<file path="config.mk">
export PLATFORM = ihp-sg13g2
export DESIGN_NAME = boa_mem_arbiter
export DESIGN_NICKNAME = d
export VERILOG_FILES = /design/src/rtl/boa_mem_arbiter.sv
export SDC_FILE = /design/constraint.sdc
export NUM_CORES = 1
export LEC_CHECK = 0
export ABC_AREA = 1
export BUFFER_PORTS_ARGS = -buffer_cell sg13g2_buf_1
export CORE_ASPECT_RATIO = 0.5
export CORE_MARGIN = 25
export CORE_UTILIZATION = 33
export DETAILED_ROUTE_END_ITERATION = 10
export PLACE_DENSITY = 0.82
export SLEW_MARGIN = 30
export SYNTH_ARGS = -nofsm -noshare
export SYNTH_HDL_FRONTEND = slang
export SYNTH_SLANG_ARGS = --single-unit
</file>
<file path="constraint.sdc">
create_clock -name clk -period 1.55 [get_ports clk]
set_input_delay 0.0775 -clock clk [delete_from_list [all_inputs] [get_ports clk]]
set_output_delay 0.0775 -clock clk [all_outputs]
set_load 0.005 [all_outputs]
</file>
<file path="src/rtl/boa_mem_arbiter.sv">
// boa_mem_arbiter: fetch/data two-port arbiter onto one shared memory bus, with a wait-state timeout abort.
// Optional macro BOA_ARB_ROUND_ROBIN_EN: round-robin tie-break instead of fixed data-port priority.
module boa_mem_arbiter #(
   parameter int unsigned TIMEOUT = 255
) (
   input  logic        clk,
   input  logic        rst,
   input  logic        i_re,
   input  logic [31:2] i_addr,
   output logic        i_ready,
   output logic [31:0] i_rdata,
   input  logic        d_re,
   input  logic [3:0]  d_we,
   input  logic [31:2] d_addr,
   input  logic [31:0] d_wdata,
   output logic        d_ready,
   output logic [31:0] d_rdata,
   output logic        m_re,
   output logic [3:0]  m_we,
   output logic [31:2] m_addr,
   output logic [31:0] m_wdata,
   input  logic        m_ready,
   input  logic [31:0] m_rdata,
   output logic        err
);

   typedef enum logic [1:0] {
      IDLE   = 2'd0,
      BUSY_I = 2'd1,
      BUSY_D = 2'd2
   } state_t;

   localparam logic [7:0] TIMEOUT_CNT = 8'(TIMEOUT);

   state_t     state_r;
   state_t     state_nxt_s;
   logic [7:0] wait_cnt_r;
   logic [7:0] wait_cnt_nxt_s;
   logic       d_req_s;
   logic       grant_i_s;
   logic       grant_d_s;
   logic       busy_s;
   logic       timeout_s;
   logic       done_s;

`ifdef BOA_ARB_ROUND_ROBIN_EN
   logic       last_d_r;      // 1 when the data port completed most recently
   logic       last_d_nxt_s;
`endif

   assign d_req_s   = d_re | (d_we != 4'h0);
   assign busy_s    = ~rst & (state_r != IDLE);
   assign timeout_s = busy_s & ~m_ready & (wait_cnt_r == TIMEOUT_CNT);
   assign done_s    = (grant_i_s | grant_d_s) & (m_ready | timeout_s);

   // Grant selection: held while busy, arbitrated in IDLE, suppressed in reset
   always_comb begin
      grant_i_s = 1'b0;
      grant_d_s = 1'b0;
      if (rst) begin
         grant_i_s = 1'b0;
         grant_d_s = 1'b0;
      end else begin
         case (state_r)
            IDLE: begin
               if (i_re && d_req_s) begin
`ifdef BOA_ARB_ROUND_ROBIN_EN
                  grant_i_s = last_d_r;
                  grant_d_s = ~last_d_r;
`else
                  grant_d_s = 1'b1;
`endif
               end else begin
                  grant_i_s = i_re;
                  grant_d_s = d_req_s;
               end
            end
            BUSY_I:  grant_i_s = 1'b1;
            BUSY_D:  grant_d_s = 1'b1;
            default: begin
               grant_i_s = 1'b0;
               grant_d_s = 1'b0;
            end
         endcase
      end
   end

   // Forward the granted port onto the memory bus; bus is all-zero without a grant
   always_comb begin
      m_re    = 1'b0;
      m_we    = 4'h0;
      m_addr  = 30'h0;
      m_wdata = 32'h0;
      if (grant_i_s) begin
         m_re   = i_re;
         m_addr = i_addr;
      end else if (grant_d_s) begin
         m_re    = d_re;
         m_we    = d_we;
         m_addr  = d_addr;
         m_wdata = d_wdata;
      end else begin
         m_re    = 1'b0;
         m_we    = 4'h0;
      end
   end

   assign i_ready = grant_i_s & done_s;
   assign d_ready = grant_d_s & done_s;
   assign i_rdata = (grant_i_s & timeout_s) ? 32'h0 : m_rdata;
   assign d_rdata = (grant_d_s & timeout_s) ? 32'h0 : m_rdata;
   assign err     = timeout_s;

   // Next state and wait counter
   always_comb begin
      state_nxt_s    = state_r;
      wait_cnt_nxt_s = wait_cnt_r;
      case (state_r)
         IDLE: begin
            wait_cnt_nxt_s = 8'h0;
            if (grant_i_s && !m_ready) begin
               state_nxt_s = BUSY_I;
            end else if (grant_d_s && !m_ready) begin
               state_nxt_s = BUSY_D;
            end else begin
               state_nxt_s = IDLE;
            end
         end
         BUSY_I, BUSY_D: begin
            if (done_s) begin
               state_nxt_s    = IDLE;
               wait_cnt_nxt_s = 8'h0;
            end else begin
               wait_cnt_nxt_s = wait_cnt_r + 8'd1;
            end
         end
         default: begin
            state_nxt_s    = IDLE;
            wait_cnt_nxt_s = 8'h0;
         end
      endcase
   end

   // State and counter registers
   always_ff @(posedge clk) begin
      if (rst) begin
         state_r    <= IDLE;
         wait_cnt_r <= 8'h0;
      end else begin
         state_r    <= state_nxt_s;
         wait_cnt_r <= wait_cnt_nxt_s;
      end
   end

`ifdef BOA_ARB_ROUND_ROBIN_EN
   // Remember which port finished last, normal or aborted
   always_comb begin
      if (done_s) begin
         last_d_nxt_s = grant_d_s;
      end else begin
         last_d_nxt_s = last_d_r;
      end
   end

   // Last-grant register, data after reset so fetch wins the first tie
   always_ff @(posedge clk) begin
      if (rst) begin
         last_d_r <= 1'b1;
      end else begin
         last_d_r <= last_d_nxt_s;
      end
   end
`endif

endmodule

</file>
# After elaboration in Yosys (flattened, before gate mapping)
# Index checks and enable logic that the tools add are counted.
dict set report op_classes {
  n_addsub 1
  eq_ne 4
  n_mux 20
  bitwise_logic 14
  n_reduce_logical 9
}
# operator n
set op_table {}
lappend op_table {{32-bit two-way mux} 4}
lappend op_table {{30-bit two-way mux} 2}
lappend op_table {{8-bit by 1-bit adder with 8-bit output, second input constant} 1}
lappend op_table {{1-bit AND} 8}
lappend op_table {{8-bit == test, second input constant} 1}
lappend op_table {{4-bit two-way mux} 2}
lappend op_table {{1-bit two-way mux} 6}
lappend op_table {{2-bit two-way mux} 3}
lappend op_table {{1-bit one-hot mux with 2 select lines} 2}
lappend op_table {{2-bit one-hot mux with 2 select lines} 1}
lappend op_table {{4-bit nonzero test} 1}
lappend op_table {{1-bit logical AND} 3}
lappend op_table {{1-bit inverter} 3}
lappend op_table {{1-bit OR} 3}
lappend op_table {{3-bit OR reduction} 1}
lappend op_table {{2-bit by 1-bit == test with 1-bit output, second input constant} 1}
lappend op_table {{2-bit == test, second input constant} 1}
lappend op_table {{2-bit zero test} 1}
lappend op_table {{2-bit != test, second input constant} 1}
lappend op_table {{2-bit nonzero test} 1}
lappend op_table {{2-bit OR reduction} 1}
lappend op_table {{1-bit zero test} 1}
dict set report word_totals {
  ff_bits 10
  inputBits 133
  output_inout_bits 134
  elab_cells 50
}

# Longest topological paths before layout
# Gate-level depths: netlist of run 1.
dict set report depth {
  ltp_word 10
  mapped_depth 11
  depth_no_buf 9
}

# Worst setup path after synthesis of run 1
# OpenSTA, ideal clock, no wires.
dict set report synth_path {
  path_type {flip-flop to flip-flop}
  from {register wait_cnt_r[0]}
  to {register wait_cnt_r[4]}
  setup_time_ns 0.120
  arrival_ns 1.066
  required_ns 1.430
  setup_slack_ns 0.364
  path_stages_with_launch 12
  path_buffers 2
  period_less_slack_ns 1.186
  cell_sequence {dfrbpq_1 nand2_2 nor3_2 nand3_1 nor2b_2 nand3_1 buf_4 nand2_1 o21ai_1 nand3_1 buf_4 nor2_1}
}
dict set report synth_via {
  elab_chain_len 5
  elab_cells_between_ends 6
  cone_classes {add/sub (1); eq/ne (1); bitwise (3); reduce/logical (1)}
}
# element line
set synth_rtl {}
lappend synth_rtl {{start, declared} 37} ;# logic [7:0] wait_cnt_r;
lappend synth_rtl {{start signal, assigned} 151} ;# wait_cnt_r <= wait_cnt_nxt_s;
lappend synth_rtl {{8-bit == test} 53} ;# assign timeout_s = busy_s & ~m_ready & (wait_cnt_r == TIMEOUT_CNT);
lappend synth_rtl {{1-bit AND} 53}
lappend synth_rtl {{1-bit OR} 54} ;# assign done_s = (grant_i_s | grant_d_s) & (m_ready | timeout_s);
lappend synth_rtl {{1-bit AND} 54}
lappend synth_rtl {{3-bit OR reduction (no source line)} --}
# Several ways; a longest one is shown, not always the timed one.
# A chain may end at the register's enable or synchronous reset.

# Worst setup path in the final report of run 1
dict set report layout_path {
  from {register wait_cnt_r[0]}
  to {output port d_rdata[5]}
}
dict set report layout_via {
  elab_chain_len 4
}
# element line
set layout_rtl {}
lappend layout_rtl {{8-bit == test} 53}
lappend layout_rtl {{1-bit AND} 53}
lappend layout_rtl {{1-bit AND} 111} ;# assign d_rdata = (grant_d_s & timeout_s) ? 32'h0 : m_rdata;
lappend layout_rtl {{32-bit two-way mux} 111}
lappend layout_rtl {{end, declared} 17} ;# output logic [31:0] d_rdata,
# Every way passes these cells.

==> metrics.txt, run 1 <==
Final Cycle Share=94.4%; DR vias/cell=4.46; Metal4 WL post-DR=301 um; Layout Utilization=59.4%; Worst path slowest cell=dfrbpq_2; post-place setup slack=0.150 ns; row count=17; setup TNS=0 ns; tap cell count=0; die width=183 um; dpl hpwl=14.7 mm; Layout fillers=544; I/O Buffers=266; CP Max Fanout=7; root buffer cell=buf_4; CP dominant cell by count=nand3_1; Max-Cap Viols=0; Routed Metal3 length=5.22 mm; DRC=0; Avg Cell Area, Syn=9.30 um2; First DRT Iteration DRCs=155; nets@finish=744; Metal2 Wirelength=10.2 mm; Max clock buf depth=2; Worst EP arrival=1.39 ns; Netlist cell types=22; Clock transition at path regs=0.04 ns; htree depth=1; initial antenna violation count=0; top cell type's share of synthesized area=17.8%; Synth Warn #=1; pin count of the biggest net entering global routing=9; cts bufs inserted=3; delay-heaviest family, CP=simple AND/OR/NAND/NOR gates; core region area=8480 um2; commonest cells after routing, fill and taps aside=buf_1, inv_1, nor2_1, nor2b_1, nand2_1; io pins=267; Setup crit end kind=output pin; endpoints failing setup=0; CP startpoint kind=register; Final WS setup=0.0868 ns; DIE HEIGHT=116 um; max-fanout violation count=0; # diodes=0; DIE AREA=21,200 um2; Initial Util=34.2%; Syn Inst Count=312; later-pin clock latency in the skew report=0.16 ns; register bit total from synthesis=10; Final Hold Fails=0; GPL Wtd Cong=0.622; Post-Route WL=15.7 mm; gr ovfl total=0; final count of pins violating max slew=0; WP buf/inv=2; fraction of layout instances using a drive strength above 1=5.42%; Max Freq=683 MHz; TritonCTS Sinks=10; area occupied by registers=492 um2; CTS tree=done; vias=2,715; CP max stage delay=0.20 ns; Slew Limit Headroom=88.7%; Required @ worst endpoint=1.47 ns; Total Routing Usage GR=9.38%; synthesized area=2900 um2; area of the multi-input gates=1760 um2; Placed Area=4870 um2; status=finished, final reports clean; crit-path cells=nand2_2, nor3_2, nand3_1, nor2b_2, nand3_1, nor2_2, buf_2, nor2_1, buf_1; Yosys top cell by area=nor2_1; Power Dens Cells=160 nW/um2; commonest non-fill, non-tap cell in the layout=buf_1; unrepaired setup endpoints after global routing=true; register area share after synthesis=16.9%; WL/cell=25.8 um; WHS=0.128 ns; Design Area, Final=5040 um2; slew at the pin with the worst max-slew slack=0.284 ns; Crit Path Category=register to output pin; HP Class=primary input to register; Final Critical Period=1.46 ns; worst vdd ir=2110 uV; DRT antenna net count=0; first-pass GRT wire length=21.6 mm; leakage=231 nW; Layout area overhead=73.7%; top cells by area, synth=nor2_1, dfrbpq_1, inv_1, nor2b_1, o21ai_1; hold bufs inserted after CTS=0; vias in the first global route=2,581; Worst Skew=0.00197 ns; drt pass-1 iters=4
-- power breakdown --
part	switching, mW	internal (mW)
combinational	0.171	0.160
sequential	0.00148	0.352
clock	0.0514	0.0709
total	0.224	0.583
-- through the flow --
step	power (mW)	cells
CTS	0.810	602
global route	0.855	609
floorplan	0.485	321
finish	0.807	609
global placement	0.681	598
detailed placement	0.687	598
-- cells by family (layout without fill, tap and decap cells) --
family / Yosys count / in the layout / share of synthesized area (%)
buffers and inverters: 92 / 380 / 22.3
and+or+nand+nor: 166 / 166 / 46.3
DFF: 10 / 10 / 16.9
other: 1 / 10 / 0.250
xor gates and xnor gates: 4 / 4 / 2.00
AOI/OAI and AO/OA: 39 / 39 / 12.2
-- final timing paths --
kind,from,end,slack (ns),cells after the start
min,rst,state_r[1],0.13,2
max reg2reg,wait_cnt_r[0],wait_cnt_r[0],0.14,11
min reg2reg,wait_cnt_r[0],wait_cnt_r[0],0.27,1
max,wait_cnt_r[0],d_rdata[5],0.09,9
-- final cells by class --
cell class	instances	share of cell area, %
Clock buffer	3	0.864
Inverter	74	8.03
Multi-Input combinational cell	209	34.9
Sequential cell	10	9.76
Tie cell	10	1.44
Timing Repair Buffer	303	45.0
-- routing by layer --
metal / part of all wire (%) / global-route usage [%] / up-vias
Metal2: 65 / 28.0 / 1179
Metal3: 33 / 11.5 / 44
Metal5: 0 / 0 / -
Metal1: - / - / 1492
Metal4: 1.9 / 0 / 0
-- flip-flops by register name, summed over array words and instances (netlist names) --
name and count:
state_r 2, wait_cnt_r 8
-- cell usage after synthesis --
library cell   n
inv_1         73
dfrbpq_1      10
nand3_1        5
nor2_2         9
buf_1         10
nor2_1        71
nor2b_1       40
tiehi          1
buf_8          6
buf_4          2
nand2_1       35
inv_2          1
nor3_2         1
xor2_1         1
nor3_1         1
nor2b_2        1
or2_1          1
xnor2_1        3
a21oi_1        6
nand4_1        1
nand2_2        1
o21ai_1       33
-- repair_timing --
item	4_1_cts	5_1_grt
resized for setup	1	19
setup buffers	1	7
setup endpoints to repair	11	72
gates cloned	0	0
pin swaps	1	6
Power figures use the tool's default switching activity.
==> run 2: changes to the inputs <==
--- a/config.mk
+++ b/config.mk
@@ -8,10 +8,10 @@
 export ABC_AREA = 1
 export BUFFER_PORTS_ARGS = -buffer_cell sg13g2_buf_1
 export CORE_ASPECT_RATIO = 0.5
-export CORE_MARGIN = 25
 export CORE_UTILIZATION = 33
 export DETAILED_ROUTE_END_ITERATION = 10
 export PLACE_DENSITY = 0.82
+export RECOVER_POWER = 25
 export SLEW_MARGIN = 30
 export SYNTH_ARGS = -nofsm -noshare
 export SYNTH_HDL_FRONTEND = slang
==> metrics.txt, run 2 (synthesis results as in run 1) <==
status=finished, final reports clean; io pins=267; root buffer cell=buf_4; HP Class=primary input to register; # placed instances=599; Clock transition at path regs=0.04 ns; r2r setup slk=0.08 ns; unrepaired setup endpoints after global routing=true; leakage=220 nW; final count of pins violating max slew=0; CP startpoint kind=register; GR Util Metal4=0%; Slew Limit Headroom=88.9%; reg2reg start=wait_cnt_r[0]; commonest cells after routing, fill and taps aside=buf_1, inv_1, nor2_1, nor2b_1, nand2_1; Max Freq=657 MHz; Worst path slowest cell=dfrbpq_2; Placed Area=4870 um2; Metal2 GRT Util=29.3%; TritonCTS Sinks=10; WL/cell=22.3 um; GRT Metal3 Usage=12.5%; Final Hold Fails=0; CP Max Fanout=7; WHS=0.127 ns; core region area=8480 um2; number of flip-flops in the largest register=8; endpoints failing setup=0; Final Cycle Share=98.2%; first-pass GRT wire length=19.1 mm; pin count of the biggest net entering global routing=9; vias=2,727; initial antenna violation count=0; Layout area overhead=83.7%; Largest Register=wait_cnt_r; slew at the pin with the worst max-slew slack=0.279 ns; gr ovfl total=0; I/O Buffers=266; max-fanout violation count=0; area of the multi-input gates=1770 um2; worst vdd ir=1730 uV; CP dominant cell by count=buf_2; fraction of layout instances using a drive strength above 1=9.27%; Worst EP arrival=1.44 ns; vias in the first global route=2,493; die width=168 um; CP max stage delay=0.20 ns; later-pin clock latency in the skew report=0.16 ns; DIE HEIGHT=101 um; Layout Utilization=62.8%; CTS tree=done; DR vias/cell=4.43; Power Dens Cells=151 nW/um2; Max clock buf depth=2; DRC=0; # diodes=0; Crit Path Category=register to output pin; cts bufs inserted=3; hold bufs inserted after CTS=0; GPL Wtd Cong=0.575; drt pass-1 iters=4; htree depth=1; Initial Util=34.2%; delay-heaviest family, CP=simple AND/OR/NAND/NOR gates; WP buf/inv=4; Total Routing Usage GR=9.93%; Post-Route WL=13.7 mm; DIE AREA=17,000 um2; row count=17; First DRT Iteration DRCs=156; DRT antenna net count=0; fin cells=615; top flop regs=wait_cnt_r (8), state_r (2); Design Area, Final=5330 um2; Max-Cap Viols=0; commonest non-fill, non-tap cell in the layout=buf_1; area occupied by registers=494 um2; Final Critical Period=1.52 ns; Crit. Startpoint=wait_cnt_r[0]; GR peak layer=Metal2; dpl hpwl=12.4 mm; nets@finish=750; tap cell count=0; Hold Crit Start=rst; Setup crit end kind=output pin; crit-path cells=nand2_2, nor3_2, nand3_1, nor2b_2, nand3_1, buf_2, nor2_2, buf_8, buf_2, nor2_1, buf_2; Layout fillers=530; Worst Skew=0.00218 ns; Required @ worst endpoint=1.47 ns
[run 2: worst paths after layout]
check                       end  depth (start not counted)
setup reg to reg  wait_cnt_r[0]                         11
hold reg to reg   wait_cnt_r[0]                          1
hold / removal       state_r[1]                          2
setup / recovery    d_rdata[27]                         11
[run 2: where the power goes]
part	internal (mW)	total (mW)	switching, mW
clock	0.0708	0.122	0.0509
combinational	0.165	0.328	0.162
sequential	0.352	0.354	0.00144
[run 2: repair_timing]
item	CTS	global route
gates cloned	0	0
pin swaps	2	8
endpoints found under the setup margin	30	85
gates resized for setup	3	57
setup buffers	5	8
[run 2: metrics by stage]
| stage | TNS (ns) | setup slack, ns | power, mW |
|---|---|---|---|
| final | 0 | 0.0276 | 0.803 |
| after global routing | -4.95 | -0.112 | 0.852 |
| after CTS | 0 | 0.00113 | 0.799 |
| after detailed placement | 0 | 0.151 | 0.676 |
| after global placement | 0 | 0.210 | 0.672 |
| after floorplan | 0 | 0.364 | 0.485 |
[run 2: area by class of cell]
type | count | area share (%)
clock buffer | 3 | 0.817
inverter | 74 | 7.59
multi-input combinational | 209 | 33.2
sequential | 10 | 9.26
tie | 10 | 1.36
timing repair buffer | 309 | 47.8
[run 2: per-layer routing]
metal   wire length (um)  part of all wire, %
Metal2              8570                   62
Metal3              4620                   34
Metal4               538                  3.9
Metal5                 0                    0
==> run 3: changes to the inputs <==
--- a/config.mk
+++ b/config.mk
@@ -12,6 +12,7 @@
 export DETAILED_ROUTE_END_ITERATION = 10
 export PLACE_DENSITY = 0.82
 export RECOVER_POWER = 25
+export SETUP_SLACK_MARGIN = 0.4
 export SLEW_MARGIN = 30
 export SYNTH_ARGS = -nofsm -noshare
 export SYNTH_HDL_FRONTEND = slang
==> metrics.txt, run 3 (synthesis results as in run 1) <==
HP Class=primary input to register; Crit Path Category=register to output pin; Worst EP arrival=1.45 ns; Max Freq=654 MHz; CP startpoint kind=register; DIE HEIGHT=101 um; Final Critical Period=1.53 ns; worst vdd ir=3180 uV; hold bufs inserted after CTS=0; post-place setup slack=0.113 ns; Power Dens Cells=139 nW/um2; first-pass GRT wire length=24.0 mm; Clock transition at path regs=0.06 ns; root buffer cell=buf_4; max-fanout violation count=0; row count=17; Routed Metal3 length=7.32 mm; dpl hpwl=12.6 mm; First DRT Iteration DRCs=477; later-pin clock latency in the skew report=0.19 ns; status=finished, final reports clean; cts bufs inserted=3; Layout Utilization=93.4%; Setup crit end kind=output pin; Largest Register=wait_cnt_r; Layout area overhead=173%; htree depth=1; unrepaired setup endpoints after global routing=true; Worst Skew=0.0213 ns; fraction of layout instances using a drive strength above 1=49.2%; WL/cell=34.8 um; Final Hold Fails=0; tap cell count=0; io pins=267; vias=3,920; core region area=8480 um2; nets@finish=797; Max clock buf depth=2; GPL Wtd Cong=0.579; Initial Util=34.2%; CP Max Fanout=7; leakage=176 nW; gr ovfl total=0; initial antenna violation count=0; DRC=0; # diodes=0; Max-Cap Viols=0; Required @ worst endpoint=1.47 ns; top flop regs=wait_cnt_r (8), state_r (2); drt pass-1 iters=4; DIE AREA=17,000 um2; pin count of the biggest net entering global routing=9; Final Cycle Share=98.6%; Final WS setup=0.0215 ns; endpoints failing setup=0; Slew Limit Headroom=91.2%; I/O Buffers=266; vias in the first global route=2,899; Total Routing Usage GR=12.8%; Metal4 WL post-DR=3.53 mm; DR vias/cell=5.91; commonest non-fill, non-tap cell in the layout=buf_1; Layout fillers=136; area occupied by registers=497 um2; TritonCTS Sinks=10; area of the multi-input gates=2210 um2; Metal2 Wirelength=12.2 mm; final count of pins violating max slew=0; Post-Route WL=23.1 mm; CTS tree=done; die width=168 um; DRT antenna net count=0; slew at the pin with the worst max-slew slack=0.220 ns; commonest cells after routing, fill and taps aside=buf_1, buf_2, nor2_2, inv_1, buf_16; number of flip-flops in the largest register=8
## run 3: changes by cell type in the layout (fill, tap and decap cells not counted), sizes merged
cell / delta
buf: +48
## run 3: where the power goes
part / internal, mW / switching (mW)
sequential: 0.352 / 0.00139
clock: 0.0787 / 0.0763
combinational: 0.335 / 0.261
total: 0.765 / 0.339
## run 3: path summary, 6_finish.rpt
kind | depth (start not counted) | slack, ns | to | start
max | 11 | 0.02 | i_rdata[16] | wait_cnt_r[3]
min | 2 | 0.13 | state_r[0] | rst
max reg2reg | 15 | 0.03 | wait_cnt_r[6] | wait_cnt_r[3]
min reg2reg | 2 | 0.37 | wait_cnt_r[7] | wait_cnt_r[7]
## run 3: what timing repair did
item                                    CTS  global route
endpoints found under the setup margin  142           142
pin swaps                                10            13
cloned                                    0             0
resized for setup                       216           182
setup buffers                            33            27
## run 3: layer usage
layer   vias to the layer above  global-route usage (%)  share of wire (%)
Metal1                     1601                       -                  -
Metal2                     1888                    38.4                 53
Metal3                      423                    14.7                 32
Metal4                        8                    1.10                 15
Metal5                        -                       0              0.082
## run 3: final cells by class
cell class | instances | share of cell area [%]
Clock buffer | 4 | 0.641
Inverter | 74 | 5.20
Sequential cell | 10 | 6.27
Tie cell | 10 | 0.916
Timing Repair Buffer | 356 | 59.1
Multi-Input combinational cell | 209 | 27.9
## run 3: critical path: stages, from the launching register on
cell and delay [ns]:
dfrbpq_2 0.20, inv_2 0.04, nor3_2 0.10, nand3_1 0.12
nor2b_2 0.09, nand3_1 0.21, nor2_2 0.11, buf_8 0.11
buf_16 0.08, buf_16 0.07, nor2_2 0.03, buf_2 0.08
## run 3: metrics by stage
step,cell area [um2],TNS [ns],cells,power [mW],hold slack (ns)
2_1_floorplan,2990,0,321,0.487,0.130
3_3_place_gp,4900,0,599,0.673,0.261
3_5_place_dp,4900,0,599,0.679,0.265
4_1_cts,6420,0,636,0.909,0.117
5_1_grt,7930,-1.26,663,1.13,0.141
6_report,7930,0,663,1.10,0.133
